===== src/rtl/alu_pkg.sv =====
// Shared ALU types and widths for the multiplier controller and its adder.
// Latency: none (declarations only).
// Backpressure: not applicable.
package alu_pkg;

    localparam int ALU_WIDTH = 32;

    typedef enum logic [1:0] {
        MUL_IDLE = 2'd0,
        MUL_BUSY = 2'd1,
        MUL_DONE = 2'd2
    } mul_state_t;

endpackage


===== src/rtl/mul_seq_ctrl_if.sv =====
// Operand/product handshake bundle between a producer/consumer and mul_seq_ctrl.
// Latency: none (wiring only).
// Backpressure: valid/ready on both the operand and the product side.
interface mul_seq_ctrl_if #(
    parameter int WIDTH = 32
);
    logic                 in_valid;
    logic                 in_ready;
    logic [WIDTH-1:0]     op_a;
    logic [WIDTH-1:0]     op_b;
    logic                 out_valid;
    logic                 out_ready;
    logic [2*WIDTH-1:0]   product;
    logic                 busy;

    modport master (
        output in_valid, op_a, op_b, out_ready,
        input  in_ready, out_valid, product, busy
    );

    modport slave (
        input  in_valid, op_a, op_b, out_ready,
        output in_ready, out_valid, product, busy
    );
endinterface


===== src/rtl/adder32.sv =====
// 32-bit unsigned adder with carry in and carry out.
// Latency: combinational.
// Backpressure: not applicable.
module adder32 (
    input  logic [31:0] a,
    input  logic [31:0] b,
    input  logic        cin,
    output logic [31:0] sum,
    output logic        carry
);
    logic [32:0] total;

    assign total        = {1'b0, a} + {1'b0, b} + {32'd0, cin};
    assign {carry, sum} = total;
endmodule


===== src/rtl/mul_seq_ctrl.sv =====
// Sequential unsigned shift-add multiplier sharing a single adder32.
// Latency: out_valid rises WIDTH+1 edges after the operand accept edge, data-independent.
// Backpressure: in_ready low while busy or holding a result; product held until out_ready.
module mul_seq_ctrl
    import alu_pkg::*;
#(
    parameter int WIDTH = ALU_WIDTH
) (
    input  logic          clk,
    input  logic          rst_n,
    mul_seq_ctrl_if.slave mif
);
    localparam int CNTW = $clog2(WIDTH);

    mul_state_t         state_q;
    mul_state_t         state_d;
    logic [WIDTH-1:0]   mcand_q;
    logic [WIDTH-1:0]   hi_q;
    logic [WIDTH-1:0]   lo_q;
    logic [CNTW-1:0]    cnt_q;
    logic [2*WIDTH-1:0] prod_q;
    logic               ovld_q;

    logic [WIDTH-1:0]   sum;
    logic               carry;
    logic [WIDTH-1:0]   hi_nxt;
    logic [WIDTH-1:0]   lo_nxt;
    logic               last_iter;

    adder32 u_adder32 (
        .a     (hi_q),
        .b     (mcand_q),
        .cin   (1'b0),
        .sum   (sum),
        .carry (carry)
    );

    // The adder carry is the only source for hi's MSB after the shift.
    assign {hi_nxt, lo_nxt} = lo_q[0] ? {carry, sum, lo_q[WIDTH-1:1]}
                                      : {1'b0, hi_q, lo_q[WIDTH-1:1]};

    assign last_iter = (state_q == MUL_BUSY) && (cnt_q == CNTW'(WIDTH - 1));

    always_comb begin
        state_d = state_q;
        case (state_q)
            MUL_IDLE: if (mif.in_valid)              state_d = MUL_BUSY;
            MUL_BUSY: if (last_iter)                 state_d = MUL_DONE;
            MUL_DONE: if (ovld_q && mif.out_ready)   state_d = MUL_IDLE;
            default:                                 state_d = MUL_IDLE;
        endcase
    end

    always_ff @(posedge clk or negedge rst_n) begin
        if (!rst_n) begin
            state_q <= MUL_IDLE;
        end else begin
            state_q <= state_d;
        end
    end

    always_ff @(posedge clk or negedge rst_n) begin
        if (!rst_n) begin
            mcand_q <= '0;
            hi_q    <= '0;
            lo_q    <= '0;
            cnt_q   <= '0;
            prod_q  <= '0;
            ovld_q  <= 1'b0;
        end else begin
            case (state_q)
                MUL_IDLE: begin
                    if (mif.in_valid) begin
                        mcand_q <= mif.op_a;
                        hi_q    <= '0;
                        lo_q    <= mif.op_b;
                        cnt_q   <= '0;
                    end
                end
                MUL_BUSY: begin
                    hi_q  <= hi_nxt;
                    lo_q  <= lo_nxt;
                    // Hold at the terminal count; the next accept reloads it.
                    if (!last_iter) begin
                        cnt_q <= cnt_q + CNTW'(1);
                    end
                end
                MUL_DONE: begin
                    if (!ovld_q) begin
                        prod_q <= {hi_q, lo_q};
                        ovld_q <= 1'b1;
                    end else if (mif.out_ready) begin
                        ovld_q <= 1'b0;
                    end
                end
                default: ;
            endcase
        end
    end

    assign mif.in_ready  = (state_q == MUL_IDLE);
    assign mif.busy      = (state_q == MUL_BUSY);
    assign mif.out_valid = ovld_q;
    assign mif.product   = prod_q;

endmodule


===== src/flat_wrapper.sv =====
// flat-port wrapper written by rule: the top's interface ports become plain ports
module mul_seq_ctrl_flat import alu_pkg::*;
#(
    parameter int WIDTH = ALU_WIDTH
)
  (clk, rst_n, mif_in_valid, mif_op_a, mif_op_b, mif_out_ready, mif_in_ready, mif_out_valid, mif_product, mif_busy);
  mul_seq_ctrl_if #(.WIDTH(WIDTH)) mif_i ();
  input  logic clk;
  input  logic rst_n;
  input wire logic [$bits(mif_i.in_valid)-1:0] mif_in_valid;
  input wire logic [$bits(mif_i.op_a)-1:0] mif_op_a;
  input wire logic [$bits(mif_i.op_b)-1:0] mif_op_b;
  input wire logic [$bits(mif_i.out_ready)-1:0] mif_out_ready;
  output wire logic [$bits(mif_i.in_ready)-1:0] mif_in_ready;
  output wire logic [$bits(mif_i.out_valid)-1:0] mif_out_valid;
  output wire logic [$bits(mif_i.product)-1:0] mif_product;
  output wire logic [$bits(mif_i.busy)-1:0] mif_busy;
  assign mif_i.in_valid = mif_in_valid;
  assign mif_i.op_a = mif_op_a;
  assign mif_i.op_b = mif_op_b;
  assign mif_i.out_ready = mif_out_ready;
  assign mif_in_ready = mif_i.in_ready;
  assign mif_out_valid = mif_i.out_valid;
  assign mif_product = mif_i.product;
  assign mif_busy = mif_i.busy;
  mul_seq_ctrl #(.WIDTH(WIDTH)) u_core (.clk(clk), .rst_n(rst_n), .mif(mif_i));
endmodule

===== config.mk =====
export PLATFORM = asap7
export DESIGN_NAME = mul_seq_ctrl_flat
export DESIGN_NICKNAME = d
export VERILOG_FILES = /design/src/rtl/alu_pkg.sv /design/src/rtl/mul_seq_ctrl_if.sv /design/src/rtl/adder32.sv /design/src/rtl/mul_seq_ctrl.sv /design/src/flat_wrapper.sv
export SDC_FILE = /design/constraint.sdc
export NUM_CORES = 1
export LEC_CHECK = 0
export ABC_AREA = 1
export BUFFER_PORTS_ARGS = -buffer_cell BUFx2_ASAP7_75t_R
export CORE_MARGIN = 1
export CORE_UTILIZATION = 65
export CORNER = WC
export DETAILED_ROUTE_END_ITERATION = 12
export PLACE_DENSITY = 0.95
export REMOVE_ABC_BUFFERS = 1
export SLEW_MARGIN = 20
export SYNTH_ARGS = -nofsm -noshare
export SYNTH_HDL_FRONTEND = slang
export SYNTH_SLANG_ARGS = --single-unit
export TNS_END_PERCENT = 5

===== constraint.sdc =====
# times in ps, capacitances in fF
create_clock -name clk -period 722 [get_ports clk]
set_clock_uncertainty 10 [all_clocks]
set_input_delay 216.6 -clock clk [delete_from_list [all_inputs] [get_ports clk]]
set_output_delay 216.6 -clock clk [all_outputs]
set_load 5 [all_outputs]

===== asap7_excerpts/config.mk =====
# Some lines of asap7/config.mk
# The design's config.mk overrides what is set with ?=.
export DONT_USE_CELLS          = *x1p*_ASAP7* *xp*_ASAP7*
export DONT_USE_CELLS          += SDF* ICG*
export MIN_ROUTING_LAYER       ?= M2
export MIN_CLK_ROUTING_LAYER   ?= M4
export MAX_ROUTING_LAYER       ?= M7

===== asap7_excerpts/tech.lef =====
# Some lines of asap7/lef/asap7_tech_1x_201209.lef
LAYER M1
  TYPE ROUTING ;
  DIRECTION VERTICAL ;
  PITCH 0.036 ;
  WIDTH 0.018 ;
END M1
LAYER M2
  TYPE ROUTING ;
  DIRECTION HORIZONTAL ;
  WIDTH 0.018 ;
  PITCH 0.045 0.036 ;
END M2
LAYER M3
  TYPE ROUTING ;
  DIRECTION VERTICAL ;
  PITCH 0.036 ;
  WIDTH 0.018 ;
END M3
LAYER M4
  TYPE ROUTING ;
  DIRECTION HORIZONTAL ;
  PITCH 0.048 ;
  WIDTH 0.024 ;
END M4
LAYER M5
  TYPE ROUTING ;
  DIRECTION VERTICAL ;
  PITCH 0.048 ;
  WIDTH 0.024 ;
END M5
LAYER M6
  TYPE ROUTING ;
  DIRECTION HORIZONTAL ;
  PITCH 0.064 ;
  WIDTH 0.032 ;
END M6
LAYER M7
  TYPE ROUTING ;
  DIRECTION VERTICAL ;
  PITCH 0.064 ;
  WIDTH 0.032 ;
  TYPE ROUTING ;
  DIRECTION VERTICAL ;
END M7
# Some lines of asap7/lef/asap7sc7p5t_28_R_1x_220121a.lef
SITE asap7sc7p5t
  CLASS CORE ;
  SIZE 0.054 BY 0.270 ;
END asap7sc7p5t

===== asap7_excerpts/setRC.tcl =====
# Some lines of asap7/setRC.tcl
# Resistance in kohm and capacitance in fF, per um of wire. Final timing uses extracted values instead.
set_layer_rc -layer M2 -resistance 4.62311E-02 -capacitance 1.84542E-01
set_layer_rc -layer M3 -resistance 3.63251E-02 -capacitance 1.53955E-01
set_layer_rc -layer M4 -resistance 2.03083E-02 -capacitance 1.89434E-01
set_layer_rc -layer M5 -resistance 1.93005E-02 -capacitance 1.71593E-01
set_layer_rc -layer M6 -resistance 1.18619E-02 -capacitance 1.76146E-01
set_layer_rc -layer M7 -resistance 1.25311E-02 -capacitance 1.47030E-01
set_wire_rc -signal -resistance 3.23151E-02 -capacitance 1.73323E-01
set_wire_rc -clock -resistance 5.13971E-02 -capacitance 1.44549E-01

===== asap7_excerpts/cells.lib =====
/* Parts of the Liberty data used for synthesis and timing (excerpt, values as in the source). It
   holds, for a selection of cell families, the type with the most instances after synthesis (run
   1). It also covers part of the worst setup path after layout (run 1). Some of that path's arcs
   have their delay table, with only the index points near the path's slews and loads. All files
   have the units and conditions of the first. Everything else is left out. */
/* asap7/lib/NLDM/asap7sc7p5t_AO_RVT_SS_nldm_211120.lib.gz */
library (asap7sc7p5t_AO_RVT_SS_nldm_211120) {
  delay_model : table_lookup;
  capacitive_load_unit (1,ff);
  leakage_power_unit : "1pW";
  time_unit : "1ps";
  voltage_unit : "1V";
  nom_temperature : 100;
  nom_voltage : 0.63;
  operating_conditions (PVT_0P63V_100C) {
    process : 1;
    temperature : 100;
    voltage : 0.63;
  }
  cell (AO21x1_ASAP7_75t_R) {
    area : 0.08748;
    leakage_power () {
      value : 1595.57;
    }
    pin (Y) {
      direction : output;
      function : "(A1 * A2) + (B)";
    }
    pin (A1) {
      direction : input;
      capacitance : 0.514506;
      rise_capacitance : 0.514506;
      fall_capacitance : 0.50706;
    }
    pin (A2) {
      direction : input;
      capacitance : 0.528252;
      rise_capacitance : 0.528014;
      fall_capacitance : 0.528252;
    }
    pin (B) {
      direction : input;
      capacitance : 0.529141;
      rise_capacitance : 0.525341;
      fall_capacitance : 0.529141;
    }
  }
}
/* asap7/lib/NLDM/asap7sc7p5t_INVBUF_RVT_SS_nldm_220122.lib.gz */
library (asap7sc7p5t_INVBUF_RVT_SS_nldm_211120) {
  lu_table_template (delay_template_7x7_x1) {
    variable_1 : input_net_transition;
    variable_2 : total_output_net_capacitance;
  }
  cell (BUFx2_ASAP7_75t_R) {
    area : 0.0729;
    pin (Y) {
      direction : output;
      function : "A";
      timing () {
        related_pin : "A";
        timing_sense : positive_unate;
        timing_type : combinational;
        cell_fall (delay_template_7x7_x1) {
          index_1 ("40, 80");
          index_2 ("5.76, 11.52");
          values ( \
            "52.5143, 66.8659", \
            "64.2226, 78.8034" \
          );
        }
      }
    }
    pin (A) {
      direction : input;
      capacitance : 0.5065;
      rise_capacitance : 0.5065;
      fall_capacitance : 0.506375;
    }
  }
  cell (INVx1_ASAP7_75t_R) {
    area : 0.04374;
    leakage_power () {
      value : 707.158;
    }
    pin (Y) {
      direction : output;
      function : "!A";
      timing () {
        related_pin : "A";
        timing_sense : negative_unate;
        timing_type : combinational;
        cell_rise (delay_template_7x7_x1) {
          index_1 ("80, 160, 320");
          index_2 ("1.44, 2.88, 5.76");
          values ( \
            "36.0015, 49.924, 70.5385", \
            "47.861, 67.3146, 96.2208", \
            "63.2034, 89.6068, 130.32" \
          );
        }
      }
    }
    pin (A) {
      direction : input;
      capacitance : 0.578766;
      rise_capacitance : 0.578766;
      fall_capacitance : 0.578112;
    }
  }
}
/* asap7/lib/NLDM/asap7sc7p5t_SEQ_RVT_SS_nldm_220123.lib */
library (asap7sc7p5t_SEQ_RVT_SS_nldm_220123) {
  lu_table_template (delay_template_7x7) {
    variable_1 : input_net_transition;
    variable_2 : total_output_net_capacitance;
  }
  cell (DFFASRHQNx1_ASAP7_75t_R) {
    area : 0.37908;
    leakage_power () {
      value : 4004.39;
    }
    pin (QN) {
      direction : output;
      function : "IQN";
      timing () {
        related_pin : "CLK";
        timing_sense : non_unate;
        timing_type : rising_edge;
        cell_fall (delay_template_7x7) {
          index_1 ("20, 40");
          index_2 ("1.44, 2.88, 5.76, 11.52");
          values ( \
            "95.2297, 109.433, 129.978, 162.66", \
            "102.134, 116.347, 136.878, 169.595" \
          );
        }
      }
    }
    pin (CLK) {
      direction : input;
      capacitance : 0.433982;
      rise_capacitance : 0.433982;
      fall_capacitance : 0.433396;
    }
    pin (D) {
      direction : input;
      capacitance : 0.527811;
      rise_capacitance : 0.527811;
      fall_capacitance : 0.521693;
    }
    pin (RESETN) {
      direction : input;
      capacitance : 0.704025;
      rise_capacitance : 0.704025;
      fall_capacitance : 0.701066;
    }
    pin (SETN) {
      direction : input;
      capacitance : 1.02641;
      rise_capacitance : 1.02641;
      fall_capacitance : 1.0259;
    }
    ff (IQN,IQNN) {
      clear : "!SETN";
      clocked_on : "CLK";
      next_state : "!D";
      preset : "!RESETN";
    }
  }
}
/* asap7/lib/NLDM/asap7sc7p5t_SIMPLE_RVT_SS_nldm_211120.lib.gz */
library (asap7sc7p5t_SIMPLE_RVT_SS_nldm_211120) {
  lu_table_template (delay_template_7x7_x1) {
    variable_1 : input_net_transition;
    variable_2 : total_output_net_capacitance;
  }
  cell (NOR2x1_ASAP7_75t_R) {
    area : 0.08748;
    leakage_power () {
      value : 1352.53;
    }
    pin (Y) {
      direction : output;
      function : "(!A * !B)";
    }
    pin (A) {
      direction : input;
      capacitance : 0.940205;
      rise_capacitance : 0.913092;
      fall_capacitance : 0.940205;
    }
    pin (B) {
      direction : input;
      capacitance : 0.955654;
      rise_capacitance : 0.955654;
      fall_capacitance : 0.953931;
    }
  }
  cell (NOR2x2_ASAP7_75t_R) {
    area : 0.1458;
    pin (Y) {
      direction : output;
      function : "(!A * !B)";
      timing () {
        related_pin : "B";
        timing_sense : negative_unate;
        timing_type : combinational;
        cell_fall (delay_template_7x7_x1) {
          index_1 ("20, 40, 80");
          index_2 ("2.88, 5.76, 11.52");
          values ( \
            "19.4243, 26.5561, 40.7421", \
            "25.9905, 34.0992, 48.1849", \
            "35.3628, 46.5631, 63.4651" \
          );
        }
      }
    }
    pin (A) {
      direction : input;
      capacitance : 1.81013;
      rise_capacitance : 1.75854;
      fall_capacitance : 1.81013;
    }
    pin (B) {
      direction : input;
      capacitance : 1.92722;
      rise_capacitance : 1.92722;
      fall_capacitance : 1.9247;
    }
  }
}

# The excerpt's cells in the synthesized netlist (run 1)
# synth_cells_by_type
cell_type	count	total_area_um2
INVx1	210	9.185
DFFASRHQNx1	168	63.685
NOR2x1	161	14.084
AO21x1	158	13.822
BUFx2	50	3.645
NOR2x2	8	1.166
types not in the excerpt (29)	492	55.871
all cells	1247	161.459

# Worst setup path after layout (run 1), arc by arc
# Loads are pin plus wire capacitance. Wire resistance can move a delay away from a plain table lookup.
# layout_launch
path_type	reg-to-output
launch_clk_at_ps	127.5
# layout_arcs
cell_type	arc	edges	wire_delay_in_ps	input_slew_ps	load_cap_fF	cell_delay_ps	out_arrival_ps
DFFASRHQNx1	CLK->QN	rise->fall	0.0	26.4	5.26	128.4	256.0
INVx1	A->Y	fall->rise	0.2	85.3	2.57	47.9	304.1
NOR2x2	B->Y	rise->fall	0.2	58.4	5.13	37.1	341.3
BUFx2	A->Y	fall->fall	1.6	52.6	5.88	55.7	398.6
# layout_path_end
t_arrival_ps	400.1
required_ps	495.4
setup_slack_ps	95.3

==> results of run 1 <==
==> flip-flops by register name, indices dropped and copies added, names as in the netlist <==
signal,flops
u_core.state_q,2
u_core.hi_q,32
u_core.cnt_q,5
u_core.mif.product,64
u_core.mcand_q,32
u_core.mif.out_valid,1
u_core.lo_q,32
==> per-stage QoR <==
step / util / TNS (ps) / hold slack (ps)
3_5_place_dp: 0.7252 / 0 / 88.19
6_report: 0.7515 / 0 / 87.08
4_1_cts: 0.7515 / 0 / 87.77
2_1_floorplan: - / -20230 / 81.36
5_1_grt: 0.7515 / 0 / 87.58
3_3_place_gp: 0.7252 / 0 / 87.32
==> synthesized netlist by cell type (9+ instances only) <==
library cell             count  area, µm²
NAND2x1_ASAP7_75t_R        130      11.37
AND2x2_ASAP7_75t_R          19      1.662
XOR2x2_ASAP7_75t_R          38      6.094
XNOR2x2_ASAP7_75t_R         10      1.604
OAI21x1_ASAP7_75t_R        110      12.83
AOI21x1_ASAP7_75t_R         58      6.765
INVx1_ASAP7_75t_R          210      9.185
NAND2x2_ASAP7_75t_R         15      2.187
NAND3x1_ASAP7_75t_R         10      1.604
OA211x2_ASAP7_75t_R         32      3.732
NOR2x1_ASAP7_75t_R         161      14.08
BUFx2_ASAP7_75t_R           50      3.645
AO21x1_ASAP7_75t_R         158      13.82
DFFASRHQNx1_ASAP7_75t_R    168      63.69
INVx2_ASAP7_75t_R            9     0.5249
==> cells by family (layout without fill, tap and decap cells) <==
kind of cell | count (synthesis) | in the layout | synth area share
flops | 168 | 168 | 0.3944
simple gates | 355 | 355 | 0.2059
compound gates | 386 | 386 | 0.2519
buf+inv | 280 | 400 | 0.09175
fa+ha+maj | 8 | 8 | 0.006953
xor+xnor | 49 | 49 | 0.04876
other cells | 1 | 168 | 0.0002709
==> power groups by stage <==
| stage | combinational [µW] | clock, µW | sequential [µW] |
|---|---|---|---|
| after global routing | 1080 | 200 | 391 |
| after floorplan | 914 | 0 | 382 |
| after detailed placement | 1020 | 0 | 387 |
| final | 1040 | 192 | 385 |
| after global placement | 1000 | 0 | 385 |
| after CTS | 1030 | 193 | 384 |
==> layout by cell type, fill, tap and decap left out, drive strengths merged, types with 6 or more instances in the layout <==
cell type	netlist	layout
XNOR2	10	10
AOI21	58	58
CKINVDC	0	6
AO32	6	6
NAND3	10	10
XOR2	39	39
INV	219	228
NOR2	169	169
BUF	61	166
OAI22	7	7
OAI21	110	110
DFFASRHQN	168	168
AND3	6	6
TIEHI	1	168
NAND2	145	145
OA21	8	8
AO21	158	158
AND2	21	21
OA211	32	32
MAJ	7	7
==> worst min-delay path by stage <==
stage                    start  depth (start not counted)  slack (ps)               endpoint
2_1_floorplan  u_core.lo_q[31]                          1          81        u_core.lo_q[31]
5_1_grt                  rst_n                          1          88  u_core.mif.product[8]
4_1_cts        u_core.lo_q[31]                          1          88        u_core.lo_q[31]
6_report                 rst_n                          1          87  u_core.mif.product[9]
3_5_place_dp   u_core.lo_q[31]                          1          88        u_core.lo_q[31]
3_3_place_gp   u_core.cnt_q[1]                          1          87        u_core.cnt_q[1]
==> per-layer routing <==
metal / wire length, µm / vias up / track usage / share of wire
M7: 0 / - / 0 / 0
M6: 2 / 0 / 0 / 0.00063
M5: 73 / 4 / 0.02752 / 0.023
M4: 414 / 84 / 0.02686 / 0.13
M3: 1625 / 899 / 0.2555 / 0.51
M2: 1079 / 6280 / 0.2947 / 0.34
M1: - / 4317 / - / -
==> layout make-up <==
type | count | area [µm²] | share of cell area
Multi-Input combinational cell | 798 | 82.92 | 0.4484
Clock buffer | 17 | 3.368 | 0.01821
Timing Repair Buffer | 149 | 11.37 | 0.06149
Sequential cell | 168 | 63.69 | 0.3444
Inverter | 219 | 9.754 | 0.05274
Tap cell | 116 | 3.383 | 0.01829
Tie cell | 168 | 7.348 | 0.03974
Clock inverter | 15 | 3.106 | 0.01679
==> critical path, cell delays in order, from the launching register on <==
cell                     delay (ps)
DFFASRHQNx1_ASAP7_75t_R         128
INVx1_ASAP7_75t_R                48
NOR2x2_ASAP7_75t_R               37
BUFx2_ASAP7_75t_R                56
==> summary by stage, run 1 <==
Global route
The first global-routing pass estimated 5175 µm of wire. The via count of the first global-routing pass is 10730. The total overflow left after global routing is 0. Entering global routing, the biggest net connects 86 pins. The aggregate global-route resource usage is 0.1232.

Power
The total power of the final layout is 1613 µW. The switching portion of total power is 0.4907. Dividing total power by cell area gives a power density of 8723 nW/µm².

The share of total power dissipated in sequential elements is 0.239. The share of total power dissipated in the clock network is 0.119. Across the VDD grid, the largest voltage drop is 3.334 mV.

In this run the power spent charging and discharging nets is 791.6 µW. Of the total power, combinational logic draws 0.642. The reported leakage power is 1.786 µW. Cell internal power was estimated by the tool at 819.9 µW.

Floorplanning
The placeable core area is 246.1 µm². The number of top-level pins is 135. The die covers 315.4 µm².

The horizontal die dimension is 17.76 µm. The total number of placement rows is 58. For this configuration, the core starts out at a cell density of 0.6561.

The vertical extent of the die is 17.76 µm.

Setup path
The arrival time of data at the critical path endpoint is 400 ps. The endpoint identified for the worst register-to-register timing path is u_core.hi_q[27]. The kind of critical path is reg2out. The worst setup path endpoint is mif_busy.

The startpoint identified for the worst register-to-register timing path is u_core.hi_q[1]. The largest fanout on the critical path is 7. For flop-to-flop paths, the worst setup slack is 146 ps.

In this run the worst setup path begins at u_core.state_q[1]. The startpoint type of the worst setup path is a flip-flop. The type of destination of the critical path is a primary output. The required arrival time at the worst endpoint is 495 ps.

The worst reg2reg path depth is 12.

Timing
The slew at the pin closest to its max-slew limit is 270.8 ps. Static timing analysis puts the maximum clock frequency at 1596 MHz. Setup violations remaining at the end of the flow were counted as 0. The share of the cycle needed by the critical path after routing is 0.8680.

The tightest slew margin relative to the limit is 0.1538. The worst-case setup margin in the final layout is 95.31 ps. The final hold violation count came to 0.

Setup repair after global routing left no endpoint under its margin. The number of pins with negative max-slew slack in the final report is 0. The clock period could shrink to 626.7 ps.

CTS
TritonCTS built the clock tree. Clock tree synthesis inserted a total of 17 buffers. No sink is reached through more buffers than the 2 on the longest clock path.

The CTS H-tree depth is 4. After clock tree synthesis, the setup repair step added 0 buffers. Post-CTS repair changed the size of 0 cells. The sink count of the clock tree is 168. The tree is rooted in a BUFx4_ASAP7_75t_R. For the worst-skew pair, the clock arrives at the later sink with an insertion delay of 129 ps. After clock tree synthesis, the flow added hold-fix buffers numbering 0. After clock tree synthesis, the clock-pin slew on the worst setup and hold paths is 28 ps.

Layout
The finished cells cover 184.9 µm². The number of non-filler instances in the completed layout is 1650. The filler cell count is 1087.

0 antenna diodes ended up in the layout. Relative to the synthesized area, the layout overhead comes to 14.54%. In the final layout, the share of cells above drive strength 1 is 0.2177. The layout net count is 1590.

Route
The final routed wire length divided by cell count is 1.937 µm. The iteration count of the initial detailed-routing pass is 4. The post-detailed-route count of antenna-violating nets is 0.

After detailed routing, the total wire length is 3196 µm. The first routing iteration left 327 violations. The average via count per standard cell is 7.021.

After detailed routing, the number of remaining DRC violations is 0. The total number of vias is 11580.

Placement
After detailed placement, the total cell area comes to 178.5 µm². The post-placement worst setup slack is 157.6 ps. The HPWL reported at the end of detailed placement is 2364 µm.

At the end of routability-driven placement, the weighted congestion stood at 0.6013. The number of port buffers is 134. The number of placed instances with taps included is 1618.

Logic synthesis
The share of async-settable or async-resettable flops after synthesis is 1.000. The share of the Yosys chip area taken by registers is 0.3944. For this run, the number of Yosys warnings is 1.

The number of synthesized register bits is 168. The most used flip-flop cell after synthesis is DFFASRHQNx1_ASAP7_75t_R. The synthesized instance count is 1247. The number of different library cells in the post-synthesis netlist is 35. The synthesized area per cell is 0.1295 µm². The synthesized netlist occupies a cell area of 161.5 µm².

Run status
The run finished with clean final reports.

Worst hold path
In this run the worst hold path is classified as in2async.

Run
Across the run, the number of max-cap violations was 0.
Note: power is estimated with default switching activity, not from simulation.
==> run 2, diff against run 1 <==
--- a/config.mk
+++ b/config.mk
@@ -8,10 +8,10 @@
 export ABC_AREA = 1
 export BUFFER_PORTS_ARGS = -buffer_cell BUFx2_ASAP7_75t_R
 export CORE_MARGIN = 1
-export CORE_UTILIZATION = 65
+export CORE_UTILIZATION = 60
 export CORNER = WC
 export DETAILED_ROUTE_END_ITERATION = 12
-export PLACE_DENSITY = 0.95
+export PLACE_DENSITY = 0.94
 export REMOVE_ABC_BUFFERS = 1
 export SLEW_MARGIN = 20
 export SYNTH_ARGS = -nofsm -noshare
==> constraint.sdc (replaced) <==
# times in ps, capacitances in fF
create_clock -name clk -period 661 [get_ports clk]
set_clock_uncertainty 10 [all_clocks]
set_input_delay 198.3 -clock clk [delete_from_list [all_inputs] [get_ports clk]]
set_output_delay 198.3 -clock clk [all_outputs]
set_load 5 [all_outputs]
==> run 2 against run 1 <==
  * Utilization down 5.2 points
  * Critical path type unchanged
  * First-iteration DRC count fell by 11%
  * Setup slack got worse by 44 ps
==> summary by stage, run 2 (synthesized netlist as in run 1, its figures left out) <==
Run status
The run finished with clean final reports.

CTS
TritonCTS built the clock tree. In this run, CTS created clock tree buffers numbering 17. The longest clock path from root to sink contains 2 buffers. The sink count of the clock tree is 168.

The H-tree was split into 4 levels. The cell sitting at the root of the clock tree is a BUFx4_ASAP7_75t_R. The source-to-sink clock delay at the later pin of the worst-skew pair is 129 ps.

The count of hold buffers inserted by post-cts repair is 0. Clock-pin slew was measured on the worst setup and hold paths at 27 ps. Gates resized during post-CTS repair numbered 0.

Global route
The global-route congestion overflow total is 0. The via count of the first global-routing pass was 10570. Entering global routing, the biggest net connects 67 pins. For this run, the total global-route usage over all layers was measured as 0.1155. The wire length of the first global-routing pass is 5208 µm.

Setup path
Traced cell by cell, the critical path runs through NOR2x2 -> BUFx2. The critical path in this run is classified as reg2out. In this run the worst setup path begins at u_core.state_q[0].

The slowest stage of the critical path belongs to the cell DFFASRHQNx1_ASAP7_75t_R. The maximum cell stage delay along the critical path is 129 ps. The arrival time of data at the critical path endpoint is 401 ps.

The required arrival time at the worst endpoint is 453 ps. The startpoint type of the worst setup path is a flip-flop. Along the worst path, the maximum fanout reaches 11. The startpoint of the worst register-to-register path is u_core.hi_q[1]. The type of destination of the critical path is a primary output.

Layout
The final standard cell utilization of the core is 0.6995. Summing all multi-input logic gate instances after layout gives 83.00 µm². The most common library cell in the layout ignoring fill and taps is INVx1_ASAP7_75t_R.

The layout net count is 1592. The number of non-filler instances in the completed layout is 1656. The antenna diode instance count is 0.

Across the whole layout, storage elements account for 63.69 µm². Of the cells placed in the final design, the portion with a size suffix greater than 1 is 0.2181. In the layout the commonest cells are INVx1_ASAP7_75t_R (208), DFFASRHQNx1_ASAP7_75t_R (168), TIEHIx1_ASAP7_75t_R (168). The filler cell count is 1306. The layout-stage area growth over the synthesis result is 14.84%. The flip-flop count of the largest register, all copies and words added is 64.

Floorplanning
After floorplanning, the core was divided into 60 placement rows. After floorplanning, the core was sized to cover 265.1 µm². The vertical extent of the die is 18.40 µm. The die covers 338.7 µm². The floorplan step set the die width to 18.40 µm. Pin placement for this block handled 135 I/O pins. The starting density of the core is 0.6091.

Timing
At the pin with the least slew margin, the transition time is 214.3 ps. The number of pins with negative max-slew slack in the final report was 0. The time the final worst path needs with I/O delays and setup is 609.7 ps. In the finished design, the share of the clock period the worst path needs comes to 0.9224. The worst pin sits at a relative slew slack of 0.3302. Setup repair after global routing left no endpoint under its margin. The final hold violation count is 0. The tightest hold margin is 60.11 ps. Setup violations remaining at the end of the flow were counted as 0. The upper clock frequency limit is 1640 MHz.

Worst hold path
The worst hold path belongs to the class in2async.

Route
The first routing iteration left 290 violations. The count of nets left with antenna violations once routing finished came out at 0. Dividing the detail-routed via count by the number of cells gives 6.919.

In the routed design, unresolved DRC markers number 0. The final routed wire length divided by cell count is 1.952 µm. The total number of vias is 11460. The iteration count of the initial detailed-routing pass is 4. The wire length reported by the detailed router is 3233 µm.

Placement
Routability-driven placement finished with a final weighted congestion of 0.6188. Once detailed placement completed, the half-perimeter wirelength came to 2386 µm. The count of buffers added on input and output ports is 134. Counting tap cells, the placed design contains a total of 1622 instances.

Power
The reported leakage power is 1.787 µW. Power spread over the standard cell area amounts to 9497 nW/µm². The largest voltage drop on the vdd net is 3.967 mV.

Run
The number of violations of the max-capacitance limit is 0.
==> run 2: changes by cell type in the layout (fill, tap and decap cells not counted), sizes merged <==
cell     delta
INV         -1
NOR2        +1
BUF         +1
CKINVDC     +1
==> run 2: cell type report <==
cell class              instances  area share
inverters                     219     0.05261
clock buffers                  17     0.01816
repair buffers                150     0.06196
tie cells                     168     0.03963
clock inverters                15     0.01761
flip-flops and latches        168      0.3435
well taps                     120     0.01887
multi-input cells             799      0.4477
==> run 2: per-stage QoR <==
step | cell area, µm² | setup TNS [ps] | total power (µW) | setup WS, ps
2_1_floorplan | 163.7 | -27176 | 1416 | -387.4
3_3_place_gp | 178.6 | 0 | 1518 | 108.7
3_5_place_dp | 178.6 | 0 | 1540 | 97.30
4_1_cts | 185.3 | 0 | 1753 | 10.63
5_1_grt | 185.4 | 0 | 1825 | 39.39
6_report | 185.4 | 0 | 1761 | 51.28
==> run 2: timing repair <==
action | in CTS | in global routing
setup buffers | 0 | 1
endpoints found under the setup margin | 0 | 1
hold endpoints to repair | 0 | 0
==> run 2: layer usage <==
| metal | GRT usage | routed length, µm | up-vias |
|---|---|---|---|
| M1 | - | - | 4321 |
| M2 | 0.2794 | 1134 | 6186 |
| M3 | 0.2364 | 1610 | 859 |
| M4 | 0.02370 | 387 | 89 |
| M5 | 0.02767 | 94 | 3 |
| M6 | 0 | 5 | 0 |
| M7 | 0 | 0 | - |
==> run 2: final timing paths <==
kind	end	slack, ps	depth (start not counted)
max in group asynchronous	u_core.lo_q[28]	415	2
setup reg to reg	u_core.hi_q[27]	84	12
hold reg to reg	u_core.lo_q[31]	88	1
setup / recovery	mif_busy	51	2
min in group clk	u_core.mcand_q[7]	86	2
hold / removal	u_core.mif.product[7]	60	1
==> run 2: critical path: cells and delay by family, from the launching register on <==
kind                   cells  cell delay (ps)
buffers and inverters      1               65
flip-flops                 1              129
AND/OR/NAND/NOR            1               72
==> run 2: where the power goes <==
part           total [µW]  switching [µW]  internal, µW
Sequential            423             105           317
Combinational        1130             649           479
Clock                 208             110          98.3
Total                1760             865           894
==> run 3, diff against run 2 <==
--- a/config.mk
+++ b/config.mk
@@ -11,7 +11,7 @@
 export CORE_UTILIZATION = 60
 export CORNER = WC
 export DETAILED_ROUTE_END_ITERATION = 12
-export PLACE_DENSITY = 0.94
+export PLACE_DENSITY_LB_ADDON = 0.12
 export REMOVE_ABC_BUFFERS = 1
 export SLEW_MARGIN = 20
 export SYNTH_ARGS = -nofsm -noshare
==> run 3 against run 2 <==
  * Via count decreased by 1.8%
  * Clock power about the same
  * Combinational power about the same
  * Die area unchanged
  * Register-to-register slack got worse by 2 ps
  * Setup slack got worse by 27 ps
  * Critical path type unchanged
  * Sequential power decreased by 1%
  * Non-clock buffer count increased by 1
  * Highest routed layer is now M5
  * Maximum frequency decreased by 4.3%
==> summary by stage, run 3 (synthesized netlist as in run 1, its figures left out) <==
Run status
The flow ran to the end, and the final reports show no timing, DRC or antenna violations.

Worst hold path
The worst hold path belongs to the class in2async.

Floorplanning
The initial utilization of the core area, before any placement, comes to 0.6091. The total number of placement rows is 60. The die covers 338.7 µm². The placeable core area is 265.1 µm². In this run the horizontal extent of the chip is 18.40 µm. During I/O placement, the number of pins put on the boundary was 135. The vertical extent of the die is 18.40 µm.

CTS
The maximum number of buffers from clock root to sink is 2. The post-CTS resize count is 0. The clock tree synthesis step divided the H-tree into 4 levels. The count of hold buffers inserted by post-cts repair is 0.

The total clock buffers created by CTS is 17. The cell at the root of the clock tree is BUFx4_ASAP7_75t_R. Buffers added to address setup during post-CTS repair amount to 0. The clock-pin slew on the worst setup and hold paths is 31 ps. The sink count of the clock tree is 168. At the later pin of the worst-skew pair, clock insertion delay measures 130 ps. The CTS tree is done.

Layout
The library cell used most frequently in the layout, excluding fill and tap cells, is INVx1_ASAP7_75t_R. Relative to the synthesized area, the layout overhead comes to 14.57%. After the flow finishes, the layout carries non-filler instances totaling 1656.

Of the cells placed in the final design, the portion with a size suffix greater than 1 is 0.2188. After the last flow step, the layout net total stands at 1592. 0 antenna diodes ended up in the layout. The register with the most flip-flops in the layout has 64 of them. The final instance area is 185.0 µm².

In the layout the commonest cells are INVx1_ASAP7_75t_R (208), DFFASRHQNx1_ASAP7_75t_R (168), TIEHIx1_ASAP7_75t_R (168).

Route
After detailed routing, the number of remaining DRC violations is 0. In this run, the number of DRC markers left after iteration 0 of detailed routing was 256. The first TritonRoute pass finished after 4 iterations. In this run the remaining antenna-violating nets after routing total 0. Dividing the detail-routed wire length by the instance count gives 1.875 µm. The average via count per standard cell is 6.796. The total number of vias is 11260. Summed over all layers, the routed wires come to 3105 µm.

Setup path
Of all nets on the critical path, the largest fanout is 14. Data on the critical path arrives at its endpoint at 429 ps. At the worst endpoint, the required time is 453 ps. The worst setup path is of the reg2out kind.

The startpoint type of the worst setup path is a flip-flop. The type of destination of the critical path is a primary output.

Run
The tool flagged a number of max-cap violations equal to 0.

Global route
The wire length of the first global-routing pass is 5035 µm. The aggregate global-route resource usage is 0.1120. Entering global routing, the biggest net connects 85 pins. The via count of the first global-routing pass is 10380. The global-route congestion overflow total is 0.

Timing
Dividing the final minimum period by the clock period gives 0.9640. The slew at the pin closest to its max-slew limit is 244.0 ps. The final hold violation count is 0. Across all hold checks on the routed design, the worst slack comes to 66.13 ps. For the final routed database, the setup TNS stands at 0 ps.

Setup violations remaining at the end of the flow were counted as 0. Derived from the worst setup path, the maximum achievable clock frequency is 1569 MHz. The tightest slew margin relative to the limit is 0.2376. Setup repair after global routing left no endpoint under its margin.

The time the final worst path needs with I/O delays and setup is 637.2 ps. The number of pins with negative max-slew slack in the final report came to 0.

Placement
The placed instances occupy a cell area of 178.7 µm². Routability-driven placement finished with a final weighted congestion of 0.5924. The number of placed instances with taps included is 1624. Buffers placed on the I/O ports in this run total 134.

The HPWL reported at the end of detailed placement is 2325 µm.

Power
The areal power density over the cells is 9486 nW/µm². The total power of the final layout is 1755 µW. The reported leakage power is 1.785 µW.

IR analysis of the VDD net gives a maximum drop of 3.682 mV.
## run 3: cell types whose count changed in the layout (fill, tap and decap cells not counted), sizes merged
cell	delta
CKINVDC	-2
BUF	+2
INV	+1
NOR2	-1
## run 3: where the power goes
part	switching, µW	internal (µW)	total (µW)
Sequential	101	317	418
Combinational	645	479	1130
Clock	109	102	211
Total	854	898	1750
## run 3: layer usage
layer	routed length (µm)	GRT usage	share of wire	vias up
M5	82	0.02554	0.026	0
M4	320	0.02404	0.10	89
M1	-	-	-	4320
M3	1523	0.2251	0.49	686
M6	0	0	0	0
M2	1178	0.2761	0.38	6160
M7	0	0	0	-
## run 3: worst paths after layout
check,startpoint,endpoint,slack [ps],cells past startpoint
worst max-delay path,u_core.state_q[1],mif_busy,24,3
worst min-delay path,rst_n,u_core.mif.product[23],66,1
worst max register to register,u_core.hi_q[1],u_core.hi_q[27],82,12
worst min register to register,u_core.lo_q[31],u_core.lo_q[31],86,1
max in group asynchronous,rst_n,u_core.hi_q[28],365,2
min in group clk,mif_op_a[2],u_core.mcand_q[2],85,2
## run 3: worst max-delay path, stage by stage (launching register included)
cell and delay (ps):
DFFASRHQNx1_ASAP7_75t_R 125, INVx1_ASAP7_75t_R 47, NOR2x2_ASAP7_75t_R 55, BUFx2_ASAP7_75t_R 64
## run 3: area by class of cell
cell class	instances	area [µm²]
well taps	120	3.499
repair buffers	151	11.46
multi-input cells	798	82.92
flip-flops and latches	168	63.69
clock buffers	18	3.543
clock inverters	14	2.785
inverters	219	9.754
tie cells	168	7.348
fillers	1470	80.07
## run 3: through the flow
step           utilization  worst slack [ps]
6_report            0.6979             23.79
5_1_grt             0.6979             5.182
4_1_cts             0.6979             22.42
3_5_place_dp        0.6740             96.76
3_3_place_gp        0.6740             107.6
2_1_floorplan            -            -387.4
